$ cat src/rtl/rect_pkg.sv
// ============================================================================
//  Module      : rect_pkg
//  Description : Shared frame geometry defaults and frame-controller states.
//  Revision    : 1.0  initial release
// ============================================================================
`default_nettype none

package rect_pkg;

    localparam int H_ACTIVE_DEF = 640;
    localparam int V_ACTIVE_DEF = 480;

    typedef enum logic [1:0] {
        ST_IDLE   = 2'd0,
        ST_START  = 2'd1,
        ST_STREAM = 2'd2,
        ST_DONE   = 2'd3
    } state_t;

endpackage

`default_nettype wire

$ cat src/rtl/lut_frame_ctrl_xy_counter.sv
// ============================================================================
//  Module      : xy_counter
//  Description : Raster column/row position counter with row/frame wrap flags.
//  Revision    : 1.0  initial release
// ============================================================================
`default_nettype none

module xy_counter #(
    parameter int H_ACTIVE = 640,
    parameter int V_ACTIVE = 480,
    parameter int CW       = $clog2(H_ACTIVE),
    parameter int RW       = $clog2(V_ACTIVE)
) (
    input  logic          clk,
    input  logic          rst,
    input  logic          clear,
    input  logic          advance,
    output logic [CW-1:0] col,
    output logic [RW-1:0] row,
    output logic          at_eol,
    output logic          at_last
);

    assign at_eol  = (col == CW'(H_ACTIVE - 1));
    assign at_last = at_eol && (row == RW'(V_ACTIVE - 1));

    always_ff @(posedge clk) begin
        if (rst || clear) begin
            col <= '0;
            row <= '0;
        end else if (advance) begin
            if (at_eol) begin
                col <= '0;
                row <= at_last ? '0 : row + 1'b1;
            end else begin
                col <= col + 1'b1;
            end
        end
    end

endmodule

`default_nettype wire

$ cat src/rtl/lut_frame_ctrl.sv
// ============================================================================
//  Module      : lut_frame_ctrl
//  Description : Frames a LUT word stream into an H x V raster with markers.
//  Revision    : 1.0  initial release
// ============================================================================
`default_nettype none

module lut_frame_ctrl
    import rect_pkg::*;
#(
    parameter int H_ACTIVE = H_ACTIVE_DEF,
    parameter int V_ACTIVE = V_ACTIVE_DEF,
    parameter int DW       = 32
) (
    input  logic                        clk,
    input  logic                        rst,
    input  logic                        frame_start,
    input  logic                        abort,
    output logic                        lut_start,
    input  logic [DW-1:0]               lt_data,
    input  logic                        lt_valid,
    input  logic                        lt_last,
    output logic                        lt_ready,
    output logic [DW-1:0]               out_data,
    output logic                        out_valid,
    input  logic                        out_ready,
    output logic                        out_sof,
    output logic                        out_eol,
    output logic                        out_last,
    output logic [$clog2(H_ACTIVE)-1:0] col,
    output logic [$clog2(V_ACTIVE)-1:0] row,
    output logic                        busy,
    output logic                        frame_done,
    output logic                        err_early_last,
    output logic                        err_missing_last
);

    localparam int CW = $clog2(H_ACTIVE);
    localparam int RW = $clog2(V_ACTIVE);

    state_t r_state;

    logic w_stream;
    logic w_beat;
    logic w_abort_act;
    logic w_clear;
    logic w_advance;
    logic w_at_eol;
    logic w_at_last;

    assign w_stream  = (r_state == ST_STREAM);

    // Zero-latency pass-through; the stream is gated off outside STREAM.
    assign lt_ready  = w_stream && out_ready;
    assign out_valid = w_stream && lt_valid;
    assign out_data  = w_stream ? lt_data : '0;

    assign w_beat      = lt_valid && lt_ready;
    assign w_abort_act = abort && (w_stream || (r_state == ST_START));
    assign w_clear     = w_abort_act || (r_state == ST_DONE);
    // An aborted beat still transfers but must not move the position.
    assign w_advance   = w_beat && !abort;

    assign out_sof  = w_stream && (col == '0) && (row == '0);
    assign out_eol  = w_stream && w_at_eol;
    assign out_last = w_stream && w_at_last;

    xy_counter #(
        .H_ACTIVE (H_ACTIVE),
        .V_ACTIVE (V_ACTIVE),
        .CW       (CW),
        .RW       (RW)
    ) u_xy (
        .clk     (clk),
        .rst     (rst),
        .clear   (w_clear),
        .advance (w_advance),
        .col     (col),
        .row     (row),
        .at_eol  (w_at_eol),
        .at_last (w_at_last)
    );

    always_ff @(posedge clk) begin
        if (rst) begin
            r_state          <= ST_IDLE;
            lut_start        <= 1'b0;
            frame_done       <= 1'b0;
            busy             <= 1'b0;
            err_early_last   <= 1'b0;
            err_missing_last <= 1'b0;
        end else begin
            lut_start  <= 1'b0;
            frame_done <= 1'b0;
            case (r_state)
                ST_IDLE: begin
                    if (frame_start && !abort) begin
                        r_state          <= ST_START;
                        lut_start        <= 1'b1;
                        busy             <= 1'b1;
                        err_early_last   <= 1'b0;
                        err_missing_last <= 1'b0;
                    end
                end
                ST_START: begin
                    if (abort) begin
                        r_state <= ST_IDLE;
                        busy    <= 1'b0;
                    end else begin
                        r_state <= ST_STREAM;
                    end
                end
                ST_STREAM: begin
                    if (abort) begin
                        r_state <= ST_IDLE;
                        busy    <= 1'b0;
                    end else if (w_beat) begin
                        if (w_at_last) begin
                            r_state    <= ST_DONE;
                            frame_done <= 1'b1;
                            if (!lt_last) begin
                                err_missing_last <= 1'b1;
                            end
                        end else if (lt_last) begin
                            r_state        <= ST_DONE;
                            frame_done     <= 1'b1;
                            err_early_last <= 1'b1;
                        end
                    end
                end
                ST_DONE: begin
                    r_state <= ST_IDLE;
                    busy    <= 1'b0;
                end
            endcase
        end
    end

endmodule

`default_nettype wire

$ cat config.mk
export PLATFORM = ihp-sg13g2
export DESIGN_NAME = lut_frame_ctrl
export DESIGN_NICKNAME = d
export VERILOG_FILES = /design/src/rtl/rect_pkg.sv /design/src/rtl/lut_frame_ctrl_xy_counter.sv /design/src/rtl/lut_frame_ctrl.sv
export SDC_FILE = /design/constraint.sdc
export NUM_CORES = 1
export LEC_CHECK = 0
export BUFFER_PORTS_ARGS = -buffer_cell sg13g2_buf_2
export CORE_AREA = 18 18 100 103
export DETAILED_ROUTE_END_ITERATION = 8
export DIE_AREA = 0 0 118 121
export GPL_ROUTABILITY_DRIVEN = 1
export PLACE_DENSITY = 0.86
export REMOVE_ABC_BUFFERS = 1
export SLEW_MARGIN = 20
export SYNTH_ARGS = -nofsm -noshare
export SYNTH_HDL_FRONTEND = slang
export SYNTH_HIERARCHICAL = 1
export SYNTH_SLANG_ARGS = --single-unit
$ cat constraint.sdc
create_clock -name clk -period 1.8 [get_ports clk]
set_clock_uncertainty 0.15 [all_clocks]
set_input_delay 0.18 -clock clk [delete_from_list [all_inputs] [get_ports clk]]
set_output_delay 0.18 -clock clk [all_outputs]
set_load 0.1 [all_outputs]
* Word level (Yosys, flattened, before mapping)
Index checks and enable logic that the tools add are counted.
** Storage, ports and cells
- Output and inout port bits :: 61
- Register bits :: 26
- Bits of input ports :: 39
- Logic and storage cells :: 82
** Cells by class
- Add/sub/neg operators :: 2
- Bitwise operators :: 3
- Multiplexer cells :: 27
- Reductions and logical operators :: 27
- Equal/unequal tests :: 15
** Operator list (number)
- $mux W32 :: 1
- $mux W1 :: 14
- $mux W2 :: 6
- $reduce_and A6 Y1 :: 2
- $logic_and A1 B1 Y1 :: 11
- $add A10 B1 Y10 const B :: 1
- $eq A10 B10 Y1 const B :: 1
- $logic_not A10 Y1 :: 1
- $mux W10 :: 1
- $ne A2 B2 Y1 const B :: 5
- $add A9 B1 Y9 const B :: 1
- $eq A9 B9 Y1 const B :: 1
- $logic_not A9 Y1 :: 1
- $mux W9 :: 1
- $pmux W2 S4 :: 1
- $ne A2 B1 Y1 const B :: 3
- $eq A2 B2 Y1 const B :: 2
- $ne A4 B3 Y1 const B :: 1
- $pmux W1 S2 :: 2
- $reduce_and A2 Y1 :: 2
- $reduce_or A2 Y1 :: 2
- $reduce_or A4 Y1 :: 1
- $logic_or A1 B1 Y1 :: 3
- $ne A3 B2 Y1 const B :: 1
- other kinds (7) :: 9

* Longest topological paths before layout
Gate-level depths: netlist of the first run.
- Word-level depth :: 6
- Gate-level depth with buffers :: 8
- Depth with buffers taken out :: 7

* By module
Netlist of the first run, hierarchy kept.
** By module, submodules not included
- xy_counter :: seq. area each 930.8 sq um, instances 1, cells each 124, area an instance 1997.7 sq um
- lut_frame_ctrl :: seq. area each 342.9 sq um, instances 1, cells each 85, area an instance 1123.1 sq um

* Worst setup path after synthesis of the first run
No wires, ideal clock.
- Kind :: register to output
- Start point :: register u_xy.col[5]
- End point :: output port out_last
- Data required time :: 1470 ps
- Stages on the path, launching flop included :: 6
- Data arrival time :: 1738 ps
- Path slack :: -268 ps
- Buffers on the path :: 1
- Cells stage by stage :: dfrbpq_1 > nand3_1 > or3_1 > buf_4 > nor4_1 > and2_1
** Between the ends
- Word-level cells in the longest chain between the ends :: 3
** RTL lines
- start, declared :: RTL line lut_frame_ctrl_xy_counter.sv:18 : output logic [CW-1:0] col,
- start signal, assigned :: RTL line lut_frame_ctrl_xy_counter.sv:36 : col <= col + 1'b1;
- $eq A10 B10 Y1 :: RTL line lut_frame_ctrl_xy_counter.sv:24 : assign at_eol = (col == CW'(H_ACTIVE - 1));
- $logic_and A1 B1 Y1 :: RTL line lut_frame_ctrl_xy_counter.sv:25 : assign at_last = at_eol && (row == RW'(V_ACTIVE - 1));
- named net w_at_last :: RTL line lut_frame_ctrl.sv:49 : logic w_at_last;
- $logic_and A1 B1 Y1 :: RTL line lut_frame_ctrl.sv:66 : assign out_last = w_stream && w_at_last;
- end, declared :: RTL line lut_frame_ctrl.sv:29 : output logic out_last,
The timed path passes the listed nets, and every way through them passes these cells.

* Final worst setup path of the first run
- Start point :: register u_xy.col[1]
- End point :: output port out_eol
** Between the ends
- Word-level cells in the longest chain between the ends :: 2
** RTL lines
- $eq A10 B10 Y1 :: RTL line lut_frame_ctrl_xy_counter.sv:24
- named net w_at_eol :: RTL line lut_frame_ctrl.sv:48 : logic w_at_eol;
- $logic_and A1 B1 Y1 :: RTL line lut_frame_ctrl.sv:65 : assign out_eol = w_stream && w_at_eol;
- end, declared :: RTL line lut_frame_ctrl.sv:28 : output logic out_eol,
The timed path passes the listed nets, and every way through them passes these cells.

==> results.sh, run 1 <==
export IMPL_cts_root_buf="buf_4"
export IMPL_n_tap_cell=0
export IMPL_ys_warn_count=4
export IMPL_hold_end="frame_done"
export IMPL_grt_remaining_overflow=0
export IMPL_wl_per_cell_um=23.4
export IMPL_die_w_um=118
export IMPL_max_stage_delay_ns=0.27
export IMPL_grt_pass1_vias=1846
export IMPL_seq_area_frac_synth_pct=40.8
export IMPL_core_area_mm2=0.00679
export IMPL_cp_end_kind="primary output"
export IMPL_clock_tree_buffer_depth=2
export IMPL_hold_viol=0
export IMPL_arrival_ns=1.34
export IMPL_rows=22
export IMPL_metal2Wirelength_mm=3.97
export IMPL_grt_max_degree=9
export IMPL_cp_max_fo=7
export IMPL_cts_htree_levels=2
export IMPL_grt_pass1_wl_mm=12.4
export IMPL_cp_slowest_cell="dfrbpq_1"
export IMPL_reg2reg_depth=6
export IMPL_antenna_found_initial=0
export IMPL_io_pins=100
export IMPL_final_cells=351
export IMPL_layout_worst_path_cycle_share_pct=93.0
export IMPL_ys_seq_elements=26
export IMPL_clock_latency_ns=0.20
export IMPL_fin_nets=390
export IMPL_first_pass_iters=4
export IMPL_start_util_pct=46.0
export IMPL_io_buffers=99
export IMPL_rrSetupSlack_ns=0.21
export IMPL_gp_congestion=0.557
export IMPL_powerDensity_mw_per_mm2=268
export IMPL_clk_pin_slew_ns=0.05
export IMPL_whs_ns=0.0268
export IMPL_ir_drop_v=0.00381
export IMPL_worstSetupPathType="flop to primary output"
export IMPL_wl_metal4_um=281
export IMPL_min_from="out_ready"
export IMPL_place_hpwl_mm=6.83
export IMPL_p_leak_nw=174
export IMPL_die_area_mm2=0.0143
export IMPL_grt_usage_pct=7.87
export IMPL_whs_path_depth=3
export IMPL_slew_violations=0
export IMPL_synth_cell_types=30
export IMPL_finalCriticalPeriod_ns=1.67
export IMPL_setup_viol_count_final=0
export IMPL_cap_viol_max_count=0
export IMPL_route_detailed_drc=0
export IMPL_first_iter_violations=225
export IMPL_cts_made_buffers=5
export IMPL_start_kind="flop"
export IMPL_max_slew_margin_rel_pct=88.2
export IMPL_fmax_mhz=597
export IMPL_cts_tree="done"
export IMPL_area_growth_pct=41.0
export IMPL_syn_instance_count=209
export IMPL_clkSinkCount=26
export IMPL_synth_ff_type="dfrbpq_1"
export IMPL_avgSynthCellArea_um2=14.9
export IMPL_r2r_end="u_xy/row[3]"
export IMPL_syn_area_mm2=0.00312
export IMPL_vias_per_cell=5.49
export IMPL_route_metal3_wl_mm=3.96
export IMPL_drv_fanout=0
export IMPL_outcome="completed"
export IMPL_crit_buf_inv=2
export IMPL_critPathTopFamily="simple AND/OR/NAND/NOR gates"
export IMPL_worst_slew_pin_slew_ns=0.297
export IMPL_num_vias=1926
export IMPL_routed_wl_mm=8.22
export IMPL_drive_above_1_share_pct=32.5
export IMPL_path_cells="nand4_1 -> buf_1 -> nor4_1 -> and2_1 -> buf_2"
export IMPL_cp_required_ns=1.47
export IMPL_hold_path_class="input port to flop"
export IMPL_die_h_um=121
export IMPL_num_antenna_cells=0
export IMPL_numPlacedInstances=342
export IMPL_r2r_start="r_state[1]"
export IMPL_ant_nets=0
export IMPL_utilization_pct=64.9
==> power by group <==
part	internal, mW	total, mW	switching, mW
logic	0.0493	0.152	0.103
clock network	0.106	0.231	0.125
registers	0.788	0.794	0.00633
total	0.943	1.18	0.234
==> worst min-delay path, cell delays in order <==
cell	delay [ns]
buf_2	0.07
nand4_1	0.05
nor3_1	0.04
==> worst max-delay path by stage <==
| stage | cells past startpoint | to | from |
|---|---|---|---|
| after detailed placement | 6 | u_xy/row[3] | r_state[1] |
| after CTS | 6 | out_data[10] | r_state[1] |
| after global routing | 6 | out_data[16] | r_state[1] |
| after global placement | 6 | out_data[10] | r_state[1] |
| final | 5 | out_eol | u_xy/col[1] |
| after floorplan | 4 | out_last | u_xy/col[5] |
==> cells in the final DEF (no fill, tap or decap), drive strengths merged <==
cell         instances
buf                122
and2                44
dfrbpq              26
tiehi               26
nor2                18
nand4               14
nor3                14
nand2               13
inv                 11
nor4                10
o21ai                7
nand3                7
xnor2                7
a21oi                6
mux2                 4
nor2b                4
and4                 3
nand2b               3
xor2                 3
or2                  2
nand3b               2
and3                 2
a22oi                1
dlygate4sd3          1
or3                  1
==> flip-flops by register name, summed over array words and instances, names as in the netlist <==
name and flops:
u_xy/row 9, lut_start 1, r_state 2, err_missing_last 1, err_early_last 1, u_xy/col 10
busy 1, frame_done 1
==> synth_stat cells, types with 3 or more instances <==
master / instances / area, µm²
and2_1: 44 / 399
dfrbpq_1: 26 / 1270
nor2_1: 17 / 123
nand4_1: 14 / 152
nand2_1: 13 / 94.3
nor3_1: 10 / 90.7
inv_1: 9 / 49.0
nor4_1: 8 / 87.1
nand3_1: 7 / 63.5
o21ai_1: 7 / 63.5
xnor2_1: 7 / 102
a21oi_1: 6 / 54.4
mux2_1: 4 / 72.6
nor3_2: 4 / 65.3
and4_1: 3 / 43.5
buf_8: 3 / 70.8
nand2b_1: 3 / 27.2
nor2b_1: 3 / 27.2
xor2_1: 3 / 43.5
==> what timing repair did <==
item | 4_1_cts | 5_1_grt
gates resized for setup | 0 | 10
setup endpoints to repair | 0 | 9
setup buffers | 0 | 1
endpoints found under the hold margin | 0 | 1
hold buffers | 0 | 1
==> area by class of cell <==
cell class	count	area, µm²
fillers	366	2380
flip-flops and latches	26	1270
tie cells	26	189
clock buffers	5	72.6
repair buffers	118	1130
multi-input cells	165	1680
clock inverters	2	10.9
inverters	9	49.0
==> kinds of logic (layout without fill, tap and decap cells) <==
group | count (synthesis) | in the layout | share of synthesized area (%)
AO/OA/AOI/OAI | 14 | 14 | 4.13
XOR/XNOR | 10 | 10 | 4.65
buffers and inverters | 16 | 134 | 5.23
flip-flops | 26 | 26 | 40.8
multiplexers | 4 | 4 | 2.33
other | 2 | 26 | 0.465
AND/OR/NAND/NOR | 137 | 137 | 42.4
==> routing by layer <==
layer | part of all wire, % | track usage, %
Metal5 | 0 | 0
Metal4 | 3.4 | 0.0346
Metal3 | 48 | 12.3
Metal2 | 48 | 20.3
==> per-stage QoR <==
step	setup TNS, ns	cell area (µm²)	setup slack [ns]	total power, mW
final	0	4400	0.126	1.18
after floorplan	-1.02	3180	-0.293	0.899
after CTS	0	4320	0.0383	1.18
after global routing	-0.0112	4400	-0.00631	1.22
after global placement	0	4240	0.306	0.952
after detailed placement	0	4240	0.231	0.954
Note: power is estimated with default switching activity, not from simulation.
==> inputs of run 2 (changes only) <==
--- a/config.mk
+++ b/config.mk
@@ -6,11 +6,11 @@
 export NUM_CORES = 1
 export LEC_CHECK = 0
 export BUFFER_PORTS_ARGS = -buffer_cell sg13g2_buf_2
-export CORE_AREA = 18 18 100 103
+export CORE_AREA = 18 18 92 113
 export DETAILED_ROUTE_END_ITERATION = 8
-export DIE_AREA = 0 0 118 121
+export DIE_AREA = 0 0 110 131
 export GPL_ROUTABILITY_DRIVEN = 1
-export PLACE_DENSITY = 0.86
+export PLACE_DENSITY = 0.85
 export REMOVE_ABC_BUFFERS = 1
 export SLEW_MARGIN = 20
 export SYNTH_ARGS = -nofsm -noshare
==> results.sh, run 2 (synthesized netlist as in run 1, its figures left out) <==
export IMPL_antenna_found_initial=0
export IMPL_core_area_mm2=0.00666
export IMPL_regMostFlops="u_xy/col"
export IMPL_fin_nets=389
export IMPL_route_detailed_drc=0
export IMPL_ir_drop_v=0.00195
export IMPL_rsz0062_at_grt="no"
export IMPL_fin_area_mm2=0.00440
export IMPL_gp_congestion=0.528
export IMPL_routed_wl_mm=8.07
export IMPL_wl_per_cell_um=23.0
export IMPL_io_pins=100
export IMPL_most_common_layout_cells="buf_2, and2_1, dfrbpq_1, tiehi, nor2_1"
export IMPL_rows=24
export IMPL_nFillCells=357
export IMPL_setup_viol_count_final=0
export IMPL_utilization_pct=66.0
export IMPL_hold_path_class="input port to flop"
export IMPL_clock_tree_buffer_depth=2
export IMPL_area_growth_pct=40.9
export IMPL_fmax_mhz=579
export IMPL_layout_worst_path_cycle_share_pct=96.0
export IMPL_cp_required_ns=1.73
export IMPL_hold_viol=0
export IMPL_num_antenna_cells=0
export IMPL_n_tap_cell=0
export IMPL_worst_slew_pin_slew_ns=0.336
export IMPL_arrival_ns=1.66
export IMPL_cap_viol_max_count=0
export IMPL_fin_ws_ns=0.0725
export IMPL_cp_max_fo=6
export IMPL_clkSinkCount=26
export IMPL_numPlacedInstances=341
export IMPL_outcome="completed"
export IMPL_worstSetupPathType="input port to flop"
export IMPL_ant_nets=0
export IMPL_num_vias=1889
export IMPL_place_hpwl_mm=6.73
export IMPL_place_ws_ns=0.183
export IMPL_finalCriticalPeriod_ns=1.73
export IMPL_route_metal3_wl_mm=2.83
export IMPL_grt_max_degree=9
export IMPL_grt_remaining_overflow=0
export IMPL_reg_top3="u_xy/col x10, u_xy/row x9, r_state x2"
export IMPL_slew_violations=0
export IMPL_powerDensity_mw_per_mm2=268
export IMPL_largest_reg_flops=10
export IMPL_clock_latency_ns=0.19
export IMPL_die_area_mm2=0.0144
export IMPL_p_total_mw=1.18
export IMPL_cts_tree="done"
export IMPL_p_leak_nw=166
export IMPL_start_util_pct=46.8
export IMPL_wl_metal4_um=233
export IMPL_final_cells=350
export IMPL_grt_usage_pct=7.43
export IMPL_regArea_mm2=0.00127
export IMPL_cts_root_buf="buf_4"
export IMPL_cts_made_buffers=5
export IMPL_final_common_cell="buf_2"
export IMPL_die_h_um=131
export IMPL_drive_above_1_share_pct=33.1
export IMPL_vias_per_cell=5.40
export IMPL_max_slew_margin_rel_pct=86.6
export IMPL_io_buffers=99
export IMPL_cts_htree_levels=2
export IMPL_start_kind="input port"
export IMPL_grt_pass1_wl_mm=12.0
export IMPL_place_area_mm2=0.00423
export IMPL_rrSetupSlack_ns=0.17
export IMPL_first_iter_violations=96
export IMPL_first_pass_iters=4
export IMPL_cp_end_kind="flop"
export IMPL_metal2Wirelength_mm=5.00
export IMPL_die_w_um=110
export IMPL_drv_fanout=0
export IMPL_multi_input_area_mm2=0.00168
export IMPL_clk_pin_slew_ns=0.05
export IMPL_grt_pass1_vias=1797
run 2: layout make-up:
type,count,share of cell area [%]
clock buffer,5,1.65
inverter,9,1.11
tie,26,4.29
sequential,26,29.0
multi-input combinational,165,38.2
timing repair buffer,117,25.5
clock inverter,2,0.248
run 2: per-stage QoR:
step | hold WS, ns | setup TNS, ns
6_report | 0.0191 | 0
5_1_grt | 0.0244 | 0
3_3_place_gp | 0.144 | 0
4_1_cts | 0.0139 | 0
2_1_floorplan | 0.0827 | -1.02
3_5_place_dp | 0.146 | 0
run 2: repair_timing:
action / in CTS / in global routing
endpoints found under the setup margin: 0 / 9
resized for setup: 0 / 10
hold endpoints to repair: 1 / 0
setup buffers: 0 / 1
hold buffers: 1 / 0
run 2: worst paths after layout:
kind / startpoint / to / cells past startpoint
worst max register to register: r_state[1] / u_xy/row[4] / 6
worst max-delay path: abort / u_xy/row[4] / 8
worst min-delay path: out_ready / frame_done / 3
worst min register to register: err_missing_last / err_missing_last / 2
run 2: metal layers:
layer   up-vias  part of all wire [%]  GRT usage (%)
Metal5        -                 0.087              0
Metal4        2                   2.9              0
Metal3       73                    35           9.66
Metal2      823                    62           21.7
Metal1      991                     -              -
run 2: critical path, cell delays in order:
cell and delay (ns):
dlygate4sd3_1 0.36, buf_2 0.11, inv_1 0.04, and4_1 0.21, and3_1 0.19, nand4_1 0.25
nor3_2 0.13, mux2_1 0.19
run 2: power breakdown:
part | internal [mW] | total [mW] | switching (mW)
registers | 0.788 | 0.794 | 0.00659
clock network | 0.106 | 0.231 | 0.125
logic | 0.0494 | 0.153 | 0.104
total | 0.943 | 1.18 | 0.235
